`src/rtl/fetch_pkg.sv`:
```
// Shared constants and types for the prefetching instruction fetch unit.
package fetch_pkg;

  localparam int unsigned FETCH_XLEN = 32;
  localparam logic [FETCH_XLEN-1:0] RESET_VEC_DEF = 32'hBFC0_0000;
  localparam logic [FETCH_XLEN-1:0] EXC_VEC_DEF   = 32'h8000_0080;

  typedef struct packed {
    logic [FETCH_XLEN-1:0] pc;
    logic [FETCH_XLEN-1:0] instr;
  } fetch_entry_t;

  typedef enum logic [1:0] {SEQ, EXC, BR, JMP} redir_sel_e;

endpackage

```
`src/rtl/fetch_fifo.sv`:
```
// Synchronous FIFO with flush; DEPTH must be a power of two so pointers wrap naturally.
module fetch_fifo #(
  parameter int unsigned WIDTH = 32,
  parameter int unsigned DEPTH = 4
) (
  input  logic                       clk,
  input  logic                       rst,
  input  logic                       push,
  input  logic                       pop,
  input  logic                       flush,
  input  logic [WIDTH-1:0]           din,
  output logic [WIDTH-1:0]           dout,
  output logic [$clog2(DEPTH):0]     count,
  output logic                       empty,
  output logic                       full
);

  localparam int unsigned AW = $clog2(DEPTH);
  localparam int unsigned CW = AW + 1;

  logic [WIDTH-1:0] r_mem [DEPTH];
  logic [AW-1:0]    r_rd;
  logic [AW-1:0]    r_wr;
  logic [CW-1:0]    r_cnt;
  logic             w_push;
  logic             w_pop;

  assign w_push = push && !full;
  assign w_pop  = pop && !empty;

  always_ff @(posedge clk) begin
    if (rst || flush) begin
      r_rd  <= '0;
      r_wr  <= '0;
      r_cnt <= '0;
    end else begin
      if (w_push) r_wr <= r_wr + 1'b1;
      if (w_pop)  r_rd <= r_rd + 1'b1;
      r_cnt <= r_cnt + CW'(w_push) - CW'(w_pop);
    end
  end

  always_ff @(posedge clk) begin
    if (w_push && !flush) r_mem[r_wr] <= din;
  end

  assign dout  = r_mem[r_rd];
  assign count = r_cnt;
  assign empty = (r_cnt == '0);
  assign full  = (r_cnt == CW'(DEPTH));

endmodule

```
`src/rtl/fetch_pq.sv`:
```
// Instruction fetch with PC register, prioritised redirect, pipelined imem requests
// and a prefetch queue to decode; stale responses after a redirect are counted and dropped.
module fetch_pq
  import fetch_pkg::*;
#(
  parameter int unsigned      XLEN      = 32,
  parameter int unsigned      DEPTH     = 4,
  parameter logic [XLEN-1:0]  RESET_VEC = RESET_VEC_DEF,
  parameter logic [XLEN-1:0]  EXC_VEC   = EXC_VEC_DEF
) (
  input  logic             clk,
  input  logic             rst,
  input  logic             except,
  input  logic             br,
  input  logic [XLEN-1:0]  sign,
  input  logic             jmp,
  input  logic [XLEN-1:0]  fixed,
  output logic             imem_req,
  output logic [XLEN-1:0]  imem_addr,
  input  logic             imem_gnt,
  input  logic             imem_rvalid,
  input  logic [XLEN-1:0]  imem_rdata,
  output logic             out_valid,
  input  logic             out_ready,
  output logic [XLEN-1:0]  out_instr,
  output logic [XLEN-1:0]  out_pc
);

  localparam int unsigned CW = $clog2(DEPTH) + 1;
  localparam int unsigned DW = 16;
  localparam logic [CW:0] DEPTH_C = (CW+1)'(DEPTH);

  logic [XLEN-1:0]   r_pc;
  logic [DW-1:0]     r_drop;
  logic [DW-1:0]     w_drop_next;
  logic [DW-1:0]     w_drop_sum;
  redir_sel_e        w_sel;
  logic              w_redirect;
  logic [XLEN-1:0]   w_target_raw;
  logic [XLEN-1:0]   w_target;
  logic              w_credit;
  logic              w_accept;
  logic              w_rsp_keep;
  logic              w_deq;
  logic [XLEN-1:0]   w_pcq_head;
  logic [CW-1:0]     w_pcq_cnt;
  logic              w_pcq_empty;
  logic              w_pcq_full;
  logic [2*XLEN-1:0] w_ifq_din;
  logic [2*XLEN-1:0] w_ifq_dout;
  logic [CW-1:0]     w_ifq_cnt;
  logic              w_ifq_empty;
  logic              w_ifq_full;
  logic [XLEN-1:0]   w_head_pc;
  logic [XLEN-1:0]   w_head_instr;

  always_comb begin
    w_sel        = SEQ;
    w_target_raw = r_pc;
    if (except) begin
      w_sel        = EXC;
      w_target_raw = EXC_VEC;
    end else if (br) begin
      w_sel        = BR;
      w_target_raw = sign;
    end else if (jmp) begin
      w_sel        = JMP;
      w_target_raw = fixed;
    end
  end

  assign w_redirect = (w_sel != SEQ);
  assign w_target   = {w_target_raw[XLEN-1:2], 2'b00};

  // Credit covers both requests in flight and entries waiting for decode.
  assign w_credit = !w_pcq_full && !w_ifq_full &&
                    (({1'b0, w_pcq_cnt} + {1'b0, w_ifq_cnt}) < DEPTH_C);
  assign imem_req   = !rst && !w_redirect && w_credit;
  assign imem_addr  = r_pc;
  assign w_accept   = imem_req && imem_gnt;
  assign w_rsp_keep = imem_rvalid && !w_redirect && (r_drop == '0) && !w_pcq_empty;
  assign w_deq      = out_valid && out_ready && !w_redirect;

  always_ff @(posedge clk) begin
    if (rst)             r_pc <= RESET_VEC;
    else if (w_redirect) r_pc <= w_target;
    else if (w_accept)   r_pc <= r_pc + XLEN'(4);
  end

  // A response arriving in the redirect cycle is itself one of the stale ones.
  always_comb begin
    w_drop_sum  = r_drop + DW'(w_pcq_cnt);
    w_drop_next = r_drop;
    if (w_redirect) begin
      w_drop_next = (imem_rvalid && (w_drop_sum != '0)) ? w_drop_sum - DW'(1) : w_drop_sum;
    end else if (imem_rvalid && (r_drop != '0)) begin
      w_drop_next = r_drop - DW'(1);
    end
  end

  always_ff @(posedge clk) begin
    if (rst) r_drop <= '0;
    else     r_drop <= w_drop_next;
  end

  fetch_fifo #(.WIDTH(XLEN), .DEPTH(DEPTH)) u_pcq (
    .clk   (clk),
    .rst   (rst),
    .push  (w_accept),
    .pop   (w_rsp_keep),
    .flush (w_redirect),
    .din   (r_pc),
    .dout  (w_pcq_head),
    .count (w_pcq_cnt),
    .empty (w_pcq_empty),
    .full  (w_pcq_full)
  );

  assign w_ifq_din = {w_pcq_head, imem_rdata};

  fetch_fifo #(.WIDTH(2*XLEN), .DEPTH(DEPTH)) u_ifq (
    .clk   (clk),
    .rst   (rst),
    .push  (w_rsp_keep),
    .pop   (w_deq),
    .flush (w_redirect),
    .din   (w_ifq_din),
    .dout  (w_ifq_dout),
    .count (w_ifq_cnt),
    .empty (w_ifq_empty),
    .full  (w_ifq_full)
  );

  assign {w_head_pc, w_head_instr} = w_ifq_dout;
  assign out_valid = !w_ifq_empty;
  assign out_pc    = w_ifq_empty ? '0 : w_head_pc;
  assign out_instr = w_ifq_empty ? '0 : w_head_instr;

  a_no_orphan_rsp: assert property (@(posedge clk) disable iff (rst)
    imem_rvalid |-> ((r_drop != '0) || !w_pcq_empty));

endmodule

```
`config.mk`:
```
export PLATFORM = ihp-sg13g2
export DESIGN_NAME = fetch_pq
export DESIGN_NICKNAME = d
export VERILOG_FILES = /design/src/rtl/fetch_pkg.sv /design/src/rtl/fetch_fifo.sv /design/src/rtl/fetch_pq.sv
export SDC_FILE = /design/constraint.sdc
export NUM_CORES = 1
export LEC_CHECK = 0
export ABC_AREA = 1
export BUFFER_PORTS_ARGS = -buffer_cell sg13g2_buf_2
export CORE_MARGIN = 35
export CORE_UTILIZATION = 43
export CTS_BUF_LIST = sg13g2_buf_4
export DETAILED_ROUTE_END_ITERATION = 7
export PLACE_DENSITY_LB_ADDON = 0.25
export SLEW_MARGIN = 20
export SYNTH_ARGS = -nofsm -noshare
export SYNTH_HDL_FRONTEND = slang
export SYNTH_HIERARCHICAL = 1
export SYNTH_SLANG_ARGS = --single-unit
```
`constraint.sdc`:
```
create_clock -name clk -period 3.35 [get_ports clk]
set_clock_uncertainty 0.1 [all_clocks]
set_input_delay 0.1675 -clock clk [delete_from_list [all_inputs] [get_ports clk]]
set_output_delay 0.1675 -clock clk [all_outputs]
set_load 0.005 [all_outputs]
```
==> results of run 1 <==
area by class of cell:
class                      instances  area (um^2)  area share
multi-input combinational       1816        15800      0.3182
inverter                         181        992.5     0.01999
timing repair buffer             584         5706      0.1149
sequential                       448        21950      0.4421
tie                              452         3280     0.06607
clock buffer                     113         1640     0.03303
clock inverter                    47        283.0    0.005701
flip-flops by register name (all words and copies together), names as in the netlist, named ones only:
| signal | flops |
|---|---|
| u_ifq/r_mem | 256 |
| u_pcq/r_mem | 128 |
| imem_addr | 30 |
| r_drop | 16 |
| u_ifq/count | 3 |
| u_pcq/count | 3 |
| u_ifq/r_rd | 2 |
| u_ifq/r_wr | 2 |
| u_pcq/r_rd | 2 |
| u_pcq/r_wr | 2 |
synth_stat cells (all sizes together) (2+ instances only):
library cell  instances
nand2               671
dfrbpq              448
o21ai               425
a21oi               263
buf                 192
inv                 181
a22oi               124
nor2                 90
nor2b                80
nand3                44
nand2b               35
nor3                 28
xnor2                14
a221oi               12
nand4                11
xor2                  9
and3                  3
nor4                  3
tiehi                 3
nand3b                2
cells in the final DEF (no fill, tap or decap), types with 6 or more instances in the layout:
cell | synthesis | layout
a21oi_1 | 257 | 257
nand4_1 | 11 | 11
nand3_1 | 44 | 44
buf_1 | 89 | 234
nand2_1 | 649 | 648
nor3_2 | 6 | 7
a22oi_1 | 124 | 124
nor2_2 | 9 | 13
nor2b_1 | 76 | 76
buf_2 | 6 | 233
nor2_1 | 81 | 77
nand2_2 | 22 | 23
tiehi | 3 | 448
o21ai_1 | 425 | 425
dlygate4sd3_1 | 0 | 98
nor3_1 | 22 | 21
inv_2 | 0 | 13
buf_4 | 8 | 130
dfrbpq_1 | 448 | 446
inv_1 | 181 | 213
xnor2_1 | 14 | 14
nand2b_1 | 34 | 34
a21oi_2 | 6 | 6
a221oi_1 | 12 | 12
xor2_1 | 9 | 9
stage by stage:
step	TNS, ns	std cells	worst slack (ns)
after floorplan	0	3089	0.6401
after global placement	0	3368	0.04435
after detailed placement	0	3368	0.06804
after CTS	0	3624	0.02642
after global routing	-0.06708	3641	-0.03086
final	0	3641	0.2005
cells by family (layout without fill, tap and decap cells):
kind of cell    Yosys count  in the layout  share of synthesized area
xor+xnor                 23             23                   0.008002
flops                   448            448                     0.5260
other cells               4            452                  0.0006958
buf+inv                 373            925                    0.09559
simple gates            969            969                     0.1829
compound gates          824            824                     0.1868
final timing paths:
kind	endpoint	slack, ns	cells after the start
worst max-delay path	imem_addr[30]	0.20	18
worst min register to register	u_pcq/r_mem[0][23]	0.19	2
worst max register to register	imem_addr[30]	0.20	18
worst min-delay path	imem_addr[19]	0.08	5
power breakdown:
part	internal [mW]	total (mW)	switching, mW
sequential	7.30	7.35	0.0499
clock	1.28	2.63	1.35
combinational	0.248	0.590	0.341
repair_timing:
item	CTS	global route
hold buffers	96	2
hold endpoints to repair	174	2
setup buffers	0	15
gates resized for setup	0	47
endpoints found under the setup margin	0	263
worst max-delay path, stage by stage (launching register included):
cell	delay, ns
dfrbpq_1	0.27
nand3_1	0.16
nor3_2	0.15
nand4_1	0.25
nor3_2	0.14
nand4_1	0.13
buf_2	0.12
nor3_2	0.11
nand4_1	0.14
buf_4	0.12
nor3_2	0.11
nand4_1	0.20
nor3_2	0.21
nand3_1	0.14
nand2_1	0.06
nor3_1	0.04
nor3_1	0.15
nor2_1	0.06
dlygate4sd3_1	0.38
metal layers:
| layer | GRT usage | wire, um |
|---|---|---|
| Metal2 | 0.1701 | 42450 |
| Metal3 | 0.1342 | 41260 |
| Metal4 | 0.0002019 | 1907 |
| Metal5 | 0 | 25 |
==> summary.txt, run 1 <==
Status
  • Status: complete, but fails checks
  • Failing checks: fanout limit

Clocking
  • CTS tree: built
  • Root buf cell: buf_4
  • Reg clk slew, reported paths: about 0.050 ns
  • Num CTS Buffers: 99
  • Skew-Pair Late Insertion Delay: between 0.5 and 0.6 ns
  • Clock Tree Buf Depth: 3
  • CTS HTree Levels: 4
  • Sink Count: around 450

Synthesis
  • #FFs+latches synth: between 400 and 500
  • Synthesized area per cell: roughly 16 um^2
  • Seq/Total Area, Yosys: 0.5260
  • Largest cells by area after synthesis: dfrbpq_1 53%, nand2_1 11%, o21ai_1 9.2%
  • Yosys warnings: 5
  • Synth cell types: 33
  • Post-Syn Instances: roughly 2600
  • Post-Syn Area: 41730 um^2
  • Post-synth top area share: 0.5260
  • Most used DFF post-synth: dfrbpq_1
  • Area leader, netlist: dfrbpq_1

Critical path
  • Crit path DAT: 3.44 ns
  • Worst Setup Path Type: reg2reg
  • Worst setup path startpoint: imem_addr[4]
  • Startpoint Class: flop
  • Req. time, crit path: 3.64 ns
  • Worst r2r src: imem_addr[4]
  • Kind of end point of the critical path: flop
  • CP max FO: 7

STA
  • Setup violations, final: 0
  • Fin. Hold Viols: 0
  • Worst-Margin Slew: roughly 0.44 ns
  • Tightest hold margin: between 0.08 and 0.09 ns
  • Max-fanout violation count: 1
  • Slew HR: 0.8235
  • Fmax: between 300 and 400 MHz
  • Period utilization: 0.9402
  • Count of final max-slew check failures: 0
  • Final min period: 3.150 ns

Drt
  • Drt initial violations: 834
  • Drt via density: around 5.5
  • # DRC: 0
  • Wirelength per Cell: 23.52 um
  • Drt pass-1 iters: 4
  • Post-Route WL: 85650 um
  • Via count: ~20000
  • Antenna Nets Post-Route: 0

Power and ir drop
  • Peak VDD IR: about 12000 uV
  • Power Total: 10.57 mW
  • LEAKAGE: 3038 nW
  • Pwr/cell area: around 210 nW/um^2

GRT
  • Initial antenna violation count: 1
  • Largest net degree at the start of global routing: 17
  • First-pass GRT wire length: between 100000 and 150000 um
  • Vias in the first global route: ~20000
  • Gr ovfl total: 0
  • All-Layer GR Usage: 0.07538

Die
  • Initial Util: 0.4381
  • Row count: 81
  • Die area: approximately 150000 um^2
  • Die Wd: between 300 and 400 um
  • Core ar.: 95230 um^2
  • Tap cell count: 0
  • I/O pins: slightly above 200
  • Height of the chip: 381.5 um

Layout
  • Share of cells above drive strength 1: 0.1200
  • N_diodes: 0
  • Design area: just under 50000 um^2
  • Filler instances: about 5600
  • Utilization after layout: 0.5214
  • Fin nets: roughly 3700
  • Area delta synth->final: 18.99%

Place
  • Post-DP Area: roughly 46000 um^2
  • # port buffers: 195
  • GPL Wtd Cong: 0.5581
  • DP HPWL: 65320 um

Hold path
  • Hold/Removal Path Class: in2reg
  • Worst Hold Launch: br

Flow run
  • Max-cap violation count: 0
Note: power is estimated with default switching activity, not from simulation.
==> run 2, diff against run 1 <==
==> constraint.sdc (replaced) <==
create_clock -name clk -period 3.35 [get_ports clk]
set_clock_uncertainty 0.1 [all_clocks]
set_input_delay 0.1675 -clock clk [delete_from_list [all_inputs] [get_ports clk]]
set_output_delay 0.1675 -clock clk [all_outputs]
set_load 0.01 [all_outputs]
==> summary.txt, run 2 (synthesis gave the netlist of run 1 again) <==
Clocking
  • Sink Count: 448
  • CTS HTree Levels: 4
  • Skew-Pair Late Insertion Delay: approximately 0.52 ns
  • CTS tree: built
  • Num CTS Buffers: 100
  • Clock Tree Buf Depth: 3
  • Root buf cell: buf_4
  • Reg clk slew, reported paths: about 0.04 ns

Drt
  • Drt pass-1 iters: 5
  • Via count: 20032
  • Post-Route WL: 86340 um
  • Metal3 wire length: 40830 um
  • Wirelength per Cell: 23.65 um
  • Drt via density: approximately 5.5
  • Drt initial violations: roughly 960
  • # DRC: 0
  • WL Metal2: about 44000 um
  • Metal4 wire len: between 1500 and 2000 um
  • Antenna Nets Post-Route: 0

Die
  • I/O pins: just over 200
  • Tap cell count: 0
  • Height of the chip: approximately 380 um
  • Row count: 81
  • Die area: around 150000 um^2
  • Die Wd: around 380 um
  • Initial Util: 0.4381
  • Core ar.: around 95000 um^2

Layout
  • Top reg by flops: u_ifq/r_mem
  • Max FFs per register: 256
  • Commonest cells after routing, fill and taps aside: 648 x nand2_1, 448 x tiehi, 445 x dfrbpq_1, 425 x o21ai_1, 257 x a21oi_1
  • Design area: ~50000 um^2
  • Filler instances: roughly 5500
  • N_diodes: 0
  • Area delta synth->final: 19.25%
  • Fin nets: approximately 3700
  • Commonest non-fill, non-tap cell in the layout: nand2_1
  • Share of cells above drive strength 1: 0.1197
  • Cell Count, Final, Fillers Out: around 3700

STA
  • Fin. Hold Viols: 0
  • Setup violations, final: 0
  • Max-fanout violation count: 1
  • Period utilization: 0.9053
  • Slew HR: 0.8214
  • Worst setup margin: roughly 0.32 ns
  • Count of final max-slew check failures: 0
  • Fmax: roughly 330 MHz
  • Final min period: about 3.0 ns
  • Worst-Margin Slew: 0.4479 ns

GRT
  • Gr ovfl total: 0
  • All-Layer GR Usage: 0.07548
  • Largest net degree at the start of global routing: 17
  • First-pass GRT wire length: around 130000 um
  • Initial antenna violation count: 1
  • Vias in the first global route: roughly 21000

Critical path
  • Worst reg2reg setup slack: 0.32 ns
  • CP max FO: 8
  • Most common cell on crit path: inv_1
  • Crit path DAT: around 3.3 ns
  • Worst Setup Path Type: reg2reg
  • Startpoint Class: flop
  • Slowest-stage cell, CP: dfrbpq_2
  • Crit-path max cell delay: about 0.22 ns
  • Kind of end point of the critical path: flop
  • Req. time, crit path: 3.62 ns

Place
  • # port buffers: between 150 and 200
  • Placed cells: 3370
  • GPL Wtd Cong: between 0.5 and 0.6
  • Post-DP Area: around 46000 um^2
  • Pre-CTS setup slack: 0.1022 ns
  • DP HPWL: 65450 um

Power and ir drop
  • Peak VDD IR: 5420 uV
  • Pwr/cell area: ~210 nW/um^2
  • Power Total: ~11 mW
  • LEAKAGE: about 3000 nW

Status
  • Failing checks: fanout limit
  • Status: complete, but fails checks

Flow run
  • Max-cap violation count: 0

Hold path
  • Hold/Removal Path Class: in2reg
[run 2: what timing repair did]
action | 4_1_cts | 5_1_grt
setup endpoints to repair | 0 | 259
resized for setup | 0 | 47
hold endpoints to repair | 181 | 1
setup buffers | 0 | 15
hold buffers | 97 | 1
[run 2: through the flow]
step | setup TNS [ns] | util | hold WS, ns
after floorplan | 0 | - | 0.1668
after global placement | 0 | 0.4820 | 0.1776
after detailed placement | 0 | 0.4820 | 0.1811
after CTS | 0 | 0.5194 | 0.01548
after global routing | -0.002732 | 0.5225 | 0.06279
final | 0 | 0.5225 | 0.1339
[run 2: cell type report]
cell class / instances / area, um^2 / area share
sequential: 448 / 21950 / 0.4412
multi-input combinational: 1816 / 15800 / 0.3175
timing repair buffer: 586 / 5764 / 0.1159
tie: 452 / 3280 / 0.06593
clock buffer: 113 / 1640 / 0.03297
inverter: 181 / 985.2 / 0.01980
clock inverter: 54 / 337.5 / 0.006783
[run 2: worst paths after layout]
kind	startpoint	cells past startpoint	to
worst min-delay path	rst	3	r_drop[1]
worst max register to register	r_drop[0]	31	u_ifq/r_mem[1][1]
worst max-delay path	r_drop[0]	31	u_ifq/r_mem[1][1]
worst min register to register	u_pcq/r_mem[2][23]	2	u_pcq/r_mem[2][23]
[run 2: critical path, delay by kind of cell, from the launching register on]
family	cells	cell delay, ns
buf+inv	14	1.05
simple gates	15	1.26
flops	1	0.22
compound gates	2	0.25
[run 2: report_power, final]
group | internal (mW) | switching [mW]
combinational | 0.249 | 0.344
sequential | 7.30 | 0.0516
clock | 1.30 | 1.38
total | 8.84 | 1.78
[run 2: per-layer routing]
layer / vias up / share of wire / track usage
Metal5: - / 0.00021 / 0
Metal4: 2 / 0.020 / 0
Metal3: 343 / 0.47 / 0.1307
Metal2: 9014 / 0.51 / 0.1751
Metal1: 10673 / - / -
==> run 3, diff against run 2 <==
--- a/config.mk
+++ b/config.mk
@@ -7,6 +7,8 @@
 export LEC_CHECK = 0
 export ABC_AREA = 1
 export BUFFER_PORTS_ARGS = -buffer_cell sg13g2_buf_2
+export CELL_PAD_IN_SITES_DETAIL_PLACEMENT = 1
+export CELL_PAD_IN_SITES_GLOBAL_PLACEMENT = 1
 export CORE_MARGIN = 35
 export CORE_UTILIZATION = 43
 export CTS_BUF_LIST = sg13g2_buf_4
==> summary.txt, run 3 (synthesis gave the netlist of run 1 again) <==
STA
  • Fmax: between 300 and 400 MHz
  • Fin. Hold Viols: 0
  • Final min period: 3.039 ns
  • Count of final max-slew check failures: 0
  • Setup_tns: 0 ns
  • Slew HR: 0.7708
  • Period utilization: 0.9070
  • Worst-Margin Slew: about 0.57 ns
  • Setup violations, final: 0
  • Max-fanout violation count: 1

Hold path
  • Hold worst-path end: imem_addr[20]
  • Hold/Removal Path Class: in2reg
  • Worst Hold Launch: jmp
  • Hold Path Stages: 5

Die
  • Die area: 145500 um^2
  • Height of the chip: around 380 um
  • Core ar.: 95230 um^2
  • Row count: approximately 80
  • Die Wd: between 300 and 400 um
  • Initial Util: 0.4381
  • Tap cell count: 0
  • I/O pins: 202

Clocking
  • Reg clk slew, reported paths: roughly 0.050 ns
  • Clock Tree Buf Depth: 3
  • CTS HTree Levels: 4
  • Skew-Pair Late Insertion Delay: 0.53 ns
  • Num CTS Buffers: 99
  • CTS tree: built
  • Root buf cell: buf_4
  • Sink Count: about 450

Drt
  • Drt initial violations: 854
  • Wirelength per Cell: 26.37 um
  • Post-Route WL: about 96000 um
  • Antenna Nets Post-Route: 0
  • Drt pass-1 iters: 5
  • # DRC: 0
  • Via count: between 20000 and 25000
  • Drt via density: between 5 and 6

Layout
  • Commonest non-fill, non-tap cell in the layout: nand2_1
  • Max FFs per register: about 260
  • Top reg by flops: u_ifq/r_mem
  • Commonest cells after routing, fill and taps aside: 648 x nand2_1, 448 x dfrbpq_1, 448 x tiehi, 425 x o21ai_1, 257 x a21oi_1
  • Share of cells above drive strength 1: 0.1209
  • Design area: between 40000 and 50000 um^2
  • N_diodes: 0
  • Utilization after layout: 0.5239
  • Area delta synth->final: 19.59%
  • Fin nets: between 3000 and 4000

Critical path
  • Crit-path max cell delay: ~0.19 ns
  • CP max FO: 7
  • Req. time, crit path: 3.62 ns
  • Reg2reg path depth: 32
  • Startpoint Class: flop
  • Crit path DAT: 3.31 ns
  • Worst Setup Path Type: reg2reg
  • Worst r2r src: r_drop[0]
  • Slowest-stage cell, CP: dfrbpq_1
  • Worst reg2reg setup slack: around 0.31 ns
  • R2R Path End: u_ifq/r_mem[3][24]
  • Most common cell on crit path: inv_1
  • Kind of end point of the critical path: flop

Place
  • DP HPWL: approximately 73000 um
  • # port buffers: 195
  • Post-DP Area: around 46000 um^2
  • GPL Wtd Cong: between 0.5 and 0.6

GRT
  • Vias in the first global route: ~22000
  • Gr ovfl total: 0
  • First-pass GRT wire length: 149100 um
  • All-Layer GR Usage: 0.08513
  • Largest net degree at the start of global routing: 17
  • Initial antenna violation count: 1

Status
  • Failing checks: fanout limit
  • Status: complete, but fails checks

Power and ir drop
  • LEAKAGE: roughly 2700 nW
  • Pwr/cell area: between 200 and 250 nW/um^2
  • Peak VDD IR: between 4000 and 5000 uV
  • Power Total: between 10 and 15 mW

Flow run
  • Max-cap violation count: 0
[run 3: cell count changes in the layout (fill, tap and decap cells not counted), moves of 3 or more]
cell | before | now
inv_4 | 3 | 6
buf_2 | 221 | 228
dlygate4sd3_1 | 98 | 101
buf_1 | 239 | 244
nor2_2 | 11 | 14
inv_1 | 217 | 210
buf_4 | 139 | 133
dfrbpq_2 | 3 | 0
dfrbpq_1 | 445 | 448
nor2_1 | 79 | 76
[run 3: where the power goes]
group          switching (mW)  internal, mW
combinational           0.368         0.251
sequential             0.0493          7.30
clock                    1.40          1.30
total                    1.81          8.84
[run 3: layer usage]
metal | GRT usage | wire, um
Metal2 | 0.2089 | 52410
Metal3 | 0.1374 | 42130
Metal4 | 0.0009805 | 1844
Metal5 | 0 | 39
[run 3: timing repair]
action / in CTS / in global routing
setup buffers: 2 / 8
resized for setup: 0 / 22
hold endpoints to repair: 191 / 0
setup endpoints to repair: 1 / 260
hold buffers: 101 / 0
pin swaps: 2 / 4
[run 3: worst max-delay path, delay by kind of cell, from the launching register on]
kind / cells / cell delay (ns)
buffers and inverters: 15 / 1.11
flip-flops: 1 / 0.19
AO/OA/AOI/OAI: 2 / 0.22
AND/OR/NAND/NOR: 15 / 1.24
[run 3: per-stage QoR]
| stage | cells | hold slack [ns] | setup slack (ns) |
|---|---|---|---|
| floorplan | 3089 | 0.1668 | 0.6401 |
| finish | 3657 | 0.06736 | 0.3114 |
| global placement | 3383 | 0.1775 | 0.2085 |
| global route | 3657 | 0.007515 | -0.05122 |
| CTS | 3649 | 0.01168 | 0.01257 |
| detailed placement | 3384 | 0.1811 | 0.1075 |
[run 3: cell type report]
class | instances | area, um^2
Fill cell | 6733 | 45340
Sequential cell | 448 | 21950
Multi-Input combinational cell | 1816 | 15800
Timing Repair Buffer | 598 | 5919
Tie cell | 452 | 3280
Clock buffer | 113 | 1640
Inverter | 181 | 992.5
Clock inverter | 49 | 317.5
[run 3: worst max path at each step]
stage,depth (start not counted),to,slack (ns),start
2_1_floorplan,31,u_ifq/r_mem[0][46],0.64,r_drop[1]
3_5_place_dp,32,u_ifq/r_mem[3][16],0.11,r_drop[3]
6_report,32,u_ifq/r_mem[3][24],0.31,r_drop[0]
5_1_grt,32,u_ifq/r_mem[0][45],-0.05,r_drop[0]
4_1_cts,32,u_ifq/r_mem[3][18],0.01,r_drop[0]
3_3_place_gp,31,u_ifq/r_mem[3][0],0.21,r_drop[0]
